--- src/rtl/ldpc_pkg.sv ---
// Shared LDPC definitions: the parity-check matrix, message-bit column weights and decoder states.
package ldpc_pkg;

  localparam int unsigned N_MSG  = 8;
  localparam int unsigned N_CHK  = 8;
  localparam int unsigned N_BITS = 16;

  // Row j is check s_j over the working word: bits [15:8] are m7..m0, bit j is p_j.
  localparam logic [N_CHK-1:0][N_BITS-1:0] H_MATRIX = {
    16'hAC80,  // s7: m7 m5 m3 m2 p7
    16'h6640,  // s6: m6 m5 m2 m1 p6
    16'hB220,  // s5: m7 m5 m4 m1 p5
    16'h5910,  // s4: m6 m4 m3 m0 p4
    16'hB508,  // s3: m7 m5 m4 m2 m0 p3
    16'h4F04,  // s2: m6 m3 m2 m1 m0 p2
    16'h9B02,  // s1: m7 m4 m3 m1 m0 p1
    16'h7301   // s0: m6 m5 m4 m1 m0 p0
  };

  // Number of checks each message bit participates in (column weight), index i = m_i.
  localparam logic [N_MSG-1:0][2:0] MSG_DEGREE = {
    3'd4, 3'd4, 3'd5, 3'd5, 3'd4, 3'd4, 3'd5, 3'd5
  };

  // Below this many unsatisfied checks a message bit is not trusted to be the error.
  localparam logic [2:0] FLIP_THRESH = 3'd3;

  typedef enum logic [1:0] {
    StIdle,
    StIter,
    StDone
  } state_e;

endpackage

--- src/rtl/ldpc_syndrome.sv ---
// Combinational syndrome of a 16-bit working word against the shared parity-check matrix.
module ldpc_syndrome
  import ldpc_pkg::*;
(
  input  logic [N_BITS-1:0] i_word,
  output logic [N_CHK-1:0]  o_syn
);

  // Each syndrome bit is the parity of the word masked by its matrix row.
  always_comb begin
    o_syn = '0;
    for (int j = 0; j < N_CHK; j++) begin
      o_syn[j] = ^(i_word & H_MATRIX[j]);
    end
  end

endmodule

--- src/rtl/ldpc_decoder.sv ---
// Iterative bit-flip decoder for the (16,8) LDPC code, one codeword in flight at a time.
module ldpc_decoder
  import ldpc_pkg::*;
#(
  parameter int unsigned MAX_ITER = 4
) (
  input  logic        clk,
  input  logic        rst_n,
  input  logic        in_valid,
  output logic        in_ready,
  input  logic [15:0] cw,
  output logic        out_valid,
  input  logic        out_ready,
  output logic [7:0]  m_out,
  output logic        dec_ok,
  output logic [3:0]  iter_cnt
);

  localparam logic [3:0] ITER_LIMIT = 4'(MAX_ITER);

  state_e      r_state;
  logic [15:0] r_word;
  logic [3:0]  r_iter;
  logic        r_in_ready;
  logic        r_out_valid;
  logic [7:0]  r_m_out;
  logic        r_dec_ok;
  logic [3:0]  r_iter_cnt;

  logic [N_CHK-1:0]      w_syn;
  logic [N_MSG-1:0][2:0] w_sat;
  logic [N_MSG-1:0][2:0] w_unsat;
  logic [2:0]            w_umax;
  logic [N_MSG-1:0]      w_msg_flip;
  logic [15:0]           w_word_next;

  ldpc_syndrome u_syndrome (
    .i_word (r_word),
    .o_syn  (w_syn)
  );

  // Unsatisfied checks per message bit, as column weight minus satisfied checks on that column.
  always_comb begin
    w_sat   = '0;
    w_unsat = '0;
    for (int i = 0; i < N_MSG; i++) begin
      for (int j = 0; j < N_CHK; j++) begin
        if (H_MATRIX[j][N_CHK + i] && !w_syn[j]) begin
          w_sat[i] = w_sat[i] + 3'd1;
        end
      end
      w_unsat[i] = MSG_DEGREE[i] - w_sat[i];
    end
  end

  // Flip decision: strongly-implicated message bits, else the parity bits of failing checks.
  always_comb begin
    w_umax     = '0;
    w_msg_flip = '0;
    for (int i = 0; i < N_MSG; i++) begin
      if (w_unsat[i] > w_umax) begin
        w_umax = w_unsat[i];
      end
    end
    for (int i = 0; i < N_MSG; i++) begin
      w_msg_flip[i] = (w_unsat[i] == w_umax);
    end
    if (w_umax >= FLIP_THRESH) begin
      w_word_next = r_word ^ {w_msg_flip, 8'h00};
    end else begin
      w_word_next = r_word ^ {8'h00, w_syn};
    end
  end

  // Control FSM; handshake flags and result fields are registered so they stay glitch-free.
  always_ff @(posedge clk) begin
    if (!rst_n) begin
      r_state     <= StIdle;
      r_word      <= '0;
      r_iter      <= '0;
      r_in_ready  <= 1'b1;
      r_out_valid <= 1'b0;
      r_m_out     <= '0;
      r_dec_ok    <= 1'b0;
      r_iter_cnt  <= '0;
    end else begin
      case (r_state)
        StIdle: begin
          if (in_valid && r_in_ready) begin
            r_word     <= cw;
            r_iter     <= '0;
            r_in_ready <= 1'b0;
            r_state    <= StIter;
          end
        end
        StIter: begin
          if (w_syn == '0) begin
            r_m_out     <= r_word[15:8];
            r_dec_ok    <= 1'b1;
            r_iter_cnt  <= r_iter;
            r_out_valid <= 1'b1;
            r_state     <= StDone;
          end else if (r_iter == ITER_LIMIT) begin
            r_m_out     <= r_word[15:8];
            r_dec_ok    <= 1'b0;
            r_iter_cnt  <= r_iter;
            r_out_valid <= 1'b1;
            r_state     <= StDone;
          end else begin
            r_word <= w_word_next;
            r_iter <= r_iter + 4'd1;
          end
        end
        StDone: begin
          if (out_ready) begin
            r_out_valid <= 1'b0;
            r_in_ready  <= 1'b1;
            r_state     <= StIdle;
          end
        end
        default: begin
          r_state    <= StIdle;
          r_in_ready <= 1'b1;
        end
      endcase
    end
  end

  assign in_ready  = r_in_ready;
  assign out_valid = r_out_valid;
  assign m_out     = r_m_out;
  assign dec_ok    = r_dec_ok;
  assign iter_cnt  = r_iter_cnt;

endmodule

--- config.mk ---
export PLATFORM = ihp-sg13g2
export DESIGN_NAME = ldpc_decoder
export DESIGN_NICKNAME = d
export VERILOG_FILES = /design/src/rtl/ldpc_pkg.sv /design/src/rtl/ldpc_syndrome.sv /design/src/rtl/ldpc_decoder.sv
export SDC_FILE = /design/constraint.sdc
export NUM_CORES = 1
export LEC_CHECK = 0
export ABC_AREA = 1
export BUFFER_PORTS_ARGS = -buffer_cell sg13g2_buf_2
export CORE_MARGIN = 24
export CORE_UTILIZATION = 55
export CTS_CLUSTER_SIZE = 4
export DETAILED_ROUTE_END_ITERATION = 12
export GPL_TIMING_DRIVEN = 0
export PLACE_DENSITY = 0.74
export SETUP_SLACK_MARGIN = 0.4
export SLEW_MARGIN = 25
export SYNTH_ARGS = -nofsm -noshare
export SYNTH_HDL_FRONTEND = slang
export SYNTH_HIERARCHICAL = 1
export SYNTH_SLANG_ARGS = --single-unit
export TNS_END_PERCENT = 20
--- constraint.sdc ---
create_clock -name clk -period 10.7 [get_ports clk]
set_input_delay 1.07 -clock clk [delete_from_list [all_inputs] [get_ports clk]]
set_output_delay 1.07 -clock clk [all_outputs]
set_load 0.05 [all_outputs]
==> impl_metrics.py, run 1 <==
metrics = {
    "routing": {
        "postRouteAntennaNets": 0,
        "drt_wl_total_um": 14200,
        "drc": 0,
        "post_drt_via_cell_ratio": 5.61,
        "wl_per_cell_um": 20.7,
        "dr.pass1.iters": 5,
        "drt_first_iter_violations": 256,
        "vias": 3852,
    },
    "cts": {
        "cts_setup_buffers": 0,
        "cts_tree": "built",
        "cts_sinks": 37,
        "root_buffer": "buf_4",
        "cts-buffers-inserted": 9,
        "clk_path_buf_depth": 2,
        "cts_hold_buffers": 0,
        "cts_max_level": 3,
        "clk_pin_slew_ns": 0.04,
        "cts_resized": 0,
        "clkLatencyLatePin_ns": 0.22,
    },
    "worst_setup_path": {
        "crit_fanout": 8,
        "worst-path-stages": 59,
        "critPathSlowestCell": "xor2_1",
        "startpoint_type": "flop",
        "path_buf_inv": 9,
        "ff2ff_path_depth": 59,
        "crit_path_end_kind": "flop",
        "crit_path_max_incr_delay_ns": 0.26,
        "worstPathRequired_ns": 10.80,
        "cpLargestDelayFamily": "simple AND/OR/NAND/NOR gates",
        "cpMostUsedCell": "nand2_2",
        "crit_type": "flop to flop",
        "cp.arrival_ns": 5.93,
    },
    "timing": {
        "period_needed_ns": 5.83,
        "clock_skew_ns": 0.00600,
        "relSlewSlack_pct": 88.4,
        "grt_setup_unrepaired": "no",
        "drv_fanout": 0,
        "hold_viol_final": 0,
        "tns_ns": 0,
        "min_period_over_period_pct": 54.5,
        "tightest_slew_ns": 0.292,
        "clock.fmax_mhz": 172,
        "slew_viol_final": 0,
        "setup_viol": 0,
    },
    "layout": {
        "n_fill_cell": 708,
        "multi_input_area_um2": 4390,
        "num_antenna_cells": 0,
        "layout.nets": 706,
        "area_growth_pct": 12.1,
        "final-seq-area_um2": 1810,
        "drive_above_1_share_pct": 15.0,
    },
    "worst_hold_path": {
        "min_path_type": "flop to flop",
        "min_delay_path_depth": 2,
    },
    "placement": {
        "port_buffers": 33,
        "dp_hpwl_um": 12000,
        "place.gp.congestion": 0.500,
    },
    "die": {
        "start_util_pct": 56.5,
        "row_count": 29,
        "core_area_um2": 12300,
        "die_x_um": 160,
        "fp.dieArea_um2": 25700,
        "die_h_um": 160,
        "tapCellCount": 0,
        "ios": 35,
    },
    "yosys": {
        "ys_top_cells_by_area": "dfrbpq_1 (26%), nand2_1 (13%), xnor2_1 (8.6%)",
        "syn_area_um2": 6930,
        "ys_ff_latch": 37,
        "synth.avg_cell_area_um2": 11.8,
        "ys_seq_area_share_pct": 26.2,
        "synth_warnings": 4,
        "synthesis.instances": 588,
        "synth_top_area_share_pct": 26.2,
        "synth_cell_types": 30,
        "yosysTopAreaCell": "dfrbpq_1",
    },
    "global_routing": {
        "grt_usage_pct": 7.64,
        "grt_pass1_vias": 3921,
        "grt_overflow": 0,
        "grt_max_degree": 9,
        "antenna_found_initial": 0,
        "grt_pass1_wl_um": 23200,
    },
    "outcome": {
        "status": "complete, no violations",
    },
    "run": {
        "maxCapViolations": 0,
    },
}
[worst register-to-register path: cells and delay by family (launching register included)]
family                    cells  stage delay, ns
AOI/OAI and AO/OA             4            0.32
xor gates and xnor gates      3            0.68
buffers and inverters         9            1.12
DFF                           1            0.19
and+or+nand+nor              43            3.41
[sequential cells by signal (all words and copies together), names as in the netlist]
register	cells
r_word	16
m_out	8
iter_cnt	4
r_iter	4
r_state	2
dec_ok	1
in_ready	1
out_valid	1
[through the flow]
step	cell area (um2)	utilization [%]	hold WS [ns]	instances	setup slack [ns]
floorplan	7190	-	0.292	624	6.26
detailed placement	7620	62.2	0.280	675	4.94
global placement	7490	61.1	0.273	657	5.64
finish	7770	63.4	0.286	687	4.87
CTS	7770	63.4	0.292	687	4.92
global route	7770	63.4	0.307	687	4.24
[worst paths after layout]
check,from,end,slack (ns)
setup / recovery,r_word[8],r_word[5],4.87
hold / removal,iter_cnt[2],iter_cnt[2],0.29
setup reg to reg,r_word[8],r_word[5],4.87
hold reg to reg,iter_cnt[2],iter_cnt[2],0.29
[layout by cell type, fill, tap and decap left out, types with 7 or more instances in the layout]
cell / count
buf_1: 27
a21oi_1: 50
inv_2: 7
a22oi_1: 11
nor2_1: 31
nand2_2: 32
nand3_1: 65
xor2_1: 26
tiehi: 37
xnor2_1: 41
nand2b_1: 18
dfrbpq_1: 37
inv_1: 65
buf_8: 7
o21ai_1: 34
buf_4: 11
buf_2: 36
nand2_1: 124
[layer usage]
| metal | wire length [um] | vias to the layer above | global-route usage, % |
|---|---|---|---|
| Metal4 | 377 | 0 | 0 |
| Metal1 | - | 2077 | - |
| Metal5 | 0 | - | 0 |
| Metal2 | 7440 | 1697 | 18.9 |
| Metal3 | 6430 | 78 | 12.3 |
[synth_stat cells]
| cell | number |
|---|---|
| buf_8 | 7 |
| buf_1 | 9 |
| nor3_1 | 4 |
| and2_1 | 3 |
| nor2_2 | 3 |
| buf_16 | 1 |
| xor2_1 | 26 |
| o21ai_1 | 34 |
| nand2_1 | 124 |
| xnor2_1 | 41 |
| nand3_1 | 65 |
| a22oi_1 | 11 |
| nand2b_1 | 18 |
| nand2_2 | 32 |
| tiehi | 1 |
| nand3b_1 | 4 |
| nand2b_2 | 2 |
| a221oi_1 | 1 |
| nor2b_1 | 3 |
| inv_1 | 62 |
| nor2b_2 | 1 |
| a21o_1 | 1 |
| buf_4 | 2 |
| inv_2 | 7 |
| dfrbpq_1 | 37 |
| a21oi_2 | 3 |
| a21oi_1 | 50 |
| buf_2 | 3 |
| nand4_1 | 2 |
| nor2_1 | 31 |
[cells by family after synthesis]
family                    after synthesis  synth area share [%]
other                                   1                 0.105
AOI/OAI and AO/OA                     100                  13.7
and+or+nand+nor                       292                  35.6
buffers and inverters                  91                  10.4
DFF                                    37                  26.2
xor gates and xnor gates               67                  14.0
[final cells by class]
class                   count  share of cell area, %
plain buffers              22                   4.27
inverters                  69                   5.00
tie cells                  37                   3.46
repair buffers             51                   5.54
clock buffers               9                   1.68
flip-flops and latches     37                   23.3
clock inverters             3                  0.210
multi-input cells         459                   56.5
Power of run 1 is not shown: default switching activity piles up to over one toggle a cycle in this logic, so the estimate is an artifact.
==> inputs of run 2 (changes only) <==
- ABC_AREA: 1 -> 0
- PLACE_DENSITY: 0.74 -> 0.77
- clock period: 10.7 -> 5.2 ns (I/O delays scaled with it)
==> impl_metrics.py, run 2 <==
metrics = {
    "outcome": {
        "status": "complete, no violations",
    },
    "cts": {
        "cts-buffers-inserted": 9,
        "root_buffer": "buf_4",
        "clk_pin_slew_ns": 0.04,
        "cts_hold_buffers": 0,
        "cts_setup_buffers": 0,
        "clkLatencyLatePin_ns": 0.22,
        "cts_resized": 0,
        "clk_path_buf_depth": 2,
        "cts_sinks": 37,
        "cts_max_level": 3,
        "cts_tree": "built",
    },
    "layout": {
        "area_growth_pct": 12.9,
        "regMostFlops": "r_word",
        "stdcell_area_um2": 7900,
        "final_cell_mix": "nand2_1 (58), a21oi_1 (52), buf_1 (46)",
        "layout.nets": 665,
        "largest_reg_flops": 16,
        "final_common_cell": "nand2_1",
        "drive_above_1_share_pct": 13.8,
        "num_antenna_cells": 0,
    },
    "routing": {
        "post_drt_via_cell_ratio": 6.36,
        "drc": 0,
        "drt_wl_total_um": 15800,
        "vias": 4107,
        "postRouteAntennaNets": 0,
        "drt_first_iter_violations": 326,
        "wl_per_cell_um": 24.5,
        "dr.pass1.iters": 7,
    },
    "timing": {
        "clock.fmax_mhz": 265,
        "hold_viol_final": 0,
        "drv_fanout": 0,
        "setup_viol": 0,
        "relSlewSlack_pct": 85.2,
        "period_needed_ns": 3.77,
        "min_period_over_period_pct": 72.5,
        "tightest_slew_ns": 0.370,
        "slew_viol_final": 0,
        "tns_ns": 0,
        "grt_setup_unrepaired": "no",
        "clock_skew_ns": 0.00494,
    },
    "worst_setup_path": {
        "crit_type": "flop to flop",
        "path_buf_inv": 6,
        "startpoint_type": "flop",
        "worstPathRequired_ns": 5.29,
        "cp.arrival_ns": 3.87,
        "crit_fanout": 8,
        "reg2reg_slack_ns": 1.43,
        "path_cells": "xnor2_1, xnor2_1, xnor2_1, buf_4, buf_1, buf_2, buf_1, a21o_1, o21ai_1, o21ai_1, nor4_2, a21oi_2, o21ai_1, a21o_2, and3_2, a21oi_2, nor2_2, buf_8, buf_1, nand4_1, a21oi_1, nor3_1",
        "crit_path_end_kind": "flop",
        "cpLargestDelayFamily": "compound AO/OA/AOI/OAI gates",
        "critPathSlowestCell": "nor4_2",
        "crit_path_max_incr_delay_ns": 0.33,
    },
    "die": {
        "start_util_pct": 56.6,
        "tapCellCount": 0,
        "ios": 35,
        "die_h_um": 161,
        "die_x_um": 161,
        "row_count": 29,
        "core_area_um2": 12400,
        "fp.dieArea_um2": 25900,
    },
    "yosys": {
        "syn_area_um2": 7000,
        "synth_cell_types": 38,
        "yosysTopAreaCell": "dfrbpq_1",
        "synthTopCellsByCount": "nand2_1 (58), a21oi_1 (52), xnor2_1 (42)",
        "synthesis.instances": 538,
        "synth_warnings": 4,
        "ys_seq_area_share_pct": 25.9,
        "synth_most_common_cell": "nand2_1",
        "ys_ff_latch": 37,
        "ys_top_cells_by_area": "dfrbpq_1 (26%), xnor2_1 (8.7%), a21oi_1 (6.7%)",
        "ys.flop_type": "dfrbpq_1",
        "synth_top_area_share_pct": 25.9,
        "synth.avg_cell_area_um2": 13.0,
    },
    "run": {
        "maxCapViolations": 0,
    },
    "worst_hold_path": {
        "min_path_type": "flop to flop",
    },
    "placement": {
        "port_buffers": 33,
        "placed_area_um2": 7750,
        "place.gp.congestion": 0.500,
        "dp_hpwl_um": 13100,
    },
    "global_routing": {
        "grt_usage_pct": 8.30,
        "antenna_found_initial": 0,
        "grt_pass1_vias": 4061,
        "grt_overflow": 0,
        "grt_max_degree": 9,
        "grt_pass1_wl_um": 25400,
    },
}
## run 2: cell count changes after synthesis, moves of 13 or more
cell,delta
or2_1,+13
nand2_1,-66
nand4_1,+17
a21o_1,+15
xor2_1,-15
nand3_1,-50
nor3_1,+14
inv_1,-43
nand2_2,-29
## run 2: layout make-up
class                      count  area, um2
clock buffer                   9        131
timing repair buffer          60        495
fill                         658       4460
clock inverter                 3       16.3
inverter                      19        103
sequential                    37       1810
multi-input combinational    434       4480
tie                           37        269
buffer                        47        591
## run 2: layer usage
layer | up-vias | GRT usage, % | wire length (um)
Metal2 | 1907 | 19.9 | 7810
Metal1 | 2067 | - | -
Metal4 | 4 | 0 | 662
Metal5 | - | 0 | 8
Metal3 | 129 | 13.9 | 7370
## run 2: kinds of logic (layout without fill, tap and decap cells)
| logic type | Yosys count | after routing | share of synthesized area (%) |
|---|---|---|---|
| AO/OA/AOI/OAI | 138 | 138 | 20.2 |
| XOR/XNOR | 53 | 53 | 11.0 |
| buffers and inverters | 66 | 138 | 9.93 |
| flip-flops | 37 | 37 | 25.9 |
| multiplexers | 8 | 8 | 2.07 |
| other | 1 | 37 | 0.104 |
| AND/OR/NAND/NOR | 235 | 235 | 30.8 |
## run 2: worst paths after layout
path,end,startpoint,cells past startpoint
max,r_word[3],r_word[13],22
min,m_out[7],m_out[7],2
max reg2reg,r_word[3],r_word[13],22
min reg2reg,m_out[7],m_out[7],2
## run 2: per-stage QoR
stage / hold WS, ns / std cells / worst slack, ns / util, %
detailed placement: 0.291 / 634 / 1.53 / 62.7
global placement: 0.287 / 607 / 2.02 / 61.1
floorplan: 0.287 / 574 / 2.49 / -
finish: 0.297 / 646 / 1.43 / 63.9
CTS: 0.302 / 646 / 1.50 / 63.9
global route: 0.316 / 646 / 1.19 / 63.9
## run 2: worst register-to-register path: cells and delay by family (launching register included)
family          cells  stage delay (ns)
compound gates      8             0.99
xor+xnor            3             0.59
buf+inv             6             0.85
flops               1             0.32
simple gates        5             0.91
Power of run 2 is left out for the same reason.
==> inputs of run 3 (changes only) <==
- clock period: 5.2 -> 3.25 ns (I/O delays scaled with it)
==> impl_metrics.py, run 3 (same netlist as run 2, synthesis figures left out) <==
metrics = {
    "outcome": {
        "status": "complete, no violations",
    },
    "worst_setup_path": {
        "reg2reg_slack_ns": 0.15,
        "rr_startpoint": "r_word[13]",
        "crit_path_end_kind": "flop",
        "cp.arrival_ns": 3.21,
        "worstPathRequired_ns": 3.36,
        "startpoint_type": "flop",
        "crit_type": "flop to flop",
        "crit_path_start": "r_word[13]",
        "crit_fanout": 8,
    },
    "placement": {
        "pre_cts_ws_ns": -0.418,
        "port_buffers": 33,
        "place.gp.congestion": 0.500,
        "placed_area_um2": 7750,
        "dp_hpwl_um": 13100,
    },
    "layout": {
        "largest_reg_flops": 16,
        "final_common_cell": "buf_1",
        "final_cell_mix": "buf_1 (98), buf_2 (63), nand2_1 (54)",
        "final_util_pct": 71.5,
        "stdcell_area_um2": 8840,
        "regMostFlops": "r_word",
        "layout.nets": 749,
        "area_growth_pct": 26.4,
        "drive_above_1_share_pct": 20.8,
        "num_antenna_cells": 0,
    },
    "cts": {
        "cts_max_level": 3,
        "cts_sinks": 37,
        "cts_hold_buffers": 0,
        "clkLatencyLatePin_ns": 0.22,
        "cts-buffers-inserted": 9,
        "root_buffer": "buf_4",
        "clk_path_buf_depth": 2,
        "cts_tree": "built",
        "clk_pin_slew_ns": 0.04,
    },
    "global_routing": {
        "grt_pass1_vias": 4342,
        "grt_max_degree": 9,
        "grt_pass1_wl_um": 27800,
        "antenna_found_initial": 0,
        "grt_overflow": 0,
        "grt_usage_pct": 9.19,
    },
    "die": {
        "die_h_um": 161,
        "ios": 35,
        "die_x_um": 161,
        "row_count": 29,
        "fp.dieArea_um2": 25900,
        "core_area_um2": 12400,
        "tapCellCount": 0,
        "start_util_pct": 56.6,
    },
    "timing": {
        "period_needed_ns": 3.10,
        "hold_viol_final": 0,
        "clock_skew_ns": 0.00549,
        "timing.final.ws_setup_ns": 0.150,
        "relSlewSlack_pct": 87.0,
        "drv_fanout": 0,
        "tns_ns": 0,
        "slew_viol_final": 0,
        "tightest_slew_ns": 0.326,
        "grt_setup_unrepaired": "yes",
        "clock.fmax_mhz": 323,
        "min_period_over_period_pct": 95.4,
        "setup_viol": 0,
    },
    "routing": {
        "dr.pass1.iters": 4,
        "drt_first_iter_violations": 389,
        "drc": 0,
        "vias": 4592,
        "drt_wl_total_um": 17800,
        "post_drt_via_cell_ratio": 6.29,
        "wl_per_cell_um": 24.4,
        "postRouteAntennaNets": 0,
    },
    "worst_hold_path": {
        "min_path_type": "primary input to flop",
        "worstHoldStart": "cw[8]",
    },
    "run": {
        "maxCapViolations": 0,
    },
}
## run 3: cell count changes in the layout (fill, tap and decap cells not counted), sizes merged
cell / previous run / this run
buf: 116 / 200
## run 3: area by class of cell
cell class              instances  area [um2]
clock inverters                 3        16.3
plain buffers                  47         610
clock buffers                   9         131
fillers                       587        3520
flip-flops and latches         37        1830
multi-input cells             434        4600
inverters                      19         105
tie cells                      37         269
repair buffers                144        1280
## run 3: critical path, cell delays in order, from the launching register on
cell and delay, ns:
dfrbpq_2 0.22, xnor2_1 0.14, xnor2_1 0.15, buf_1 0.11, xnor2_1 0.10, buf_4 0.14
buf_2 0.10, buf_4 0.13, a21oi_1 0.07, o21ai_1 0.13, nand4_1 0.19, o21ai_1 0.16
a221oi_1 0.07, buf_2 0.13, a221oi_1 0.18, buf_2 0.15, o21ai_1 0.08, a21oi_2 0.12
o21ai_1 0.09, buf_2 0.11, nor4_2 0.22, nand3_1 0.13, nand3_1 0.06
## run 3: worst paths after layout
kind                to  depth (start not counted)
max          r_word[8]                         22
min          r_word[8]                          3
max reg2reg  r_word[8]                         22
min reg2reg   m_out[7]                          2
## run 3: layer usage
layer	wire, um	share of wire (%)	global-route usage, %	vias to the layer above
Metal4	1100	6.2	0	6
Metal3	7970	45	14.8	219
Metal2	8720	49	22.8	2135
Metal1	-	-	-	2232
Metal5	44	0.25	0	-
## run 3: what timing repair did
action,4_1_cts,5_1_grt
endpoints found under the setup margin,35,28
gates resized for setup,56,13
setup buffers,70,14
pin swaps,58,33
## run 3: per-stage QoR
stage               hold WS, ns  std cells
floorplan                 0.287        574
global placement          0.287        607
detailed placement        0.291        634
CTS                       0.281        716
global route              0.306        730
finish                    0.296        730
Power of run 3 is left out for the same reason.
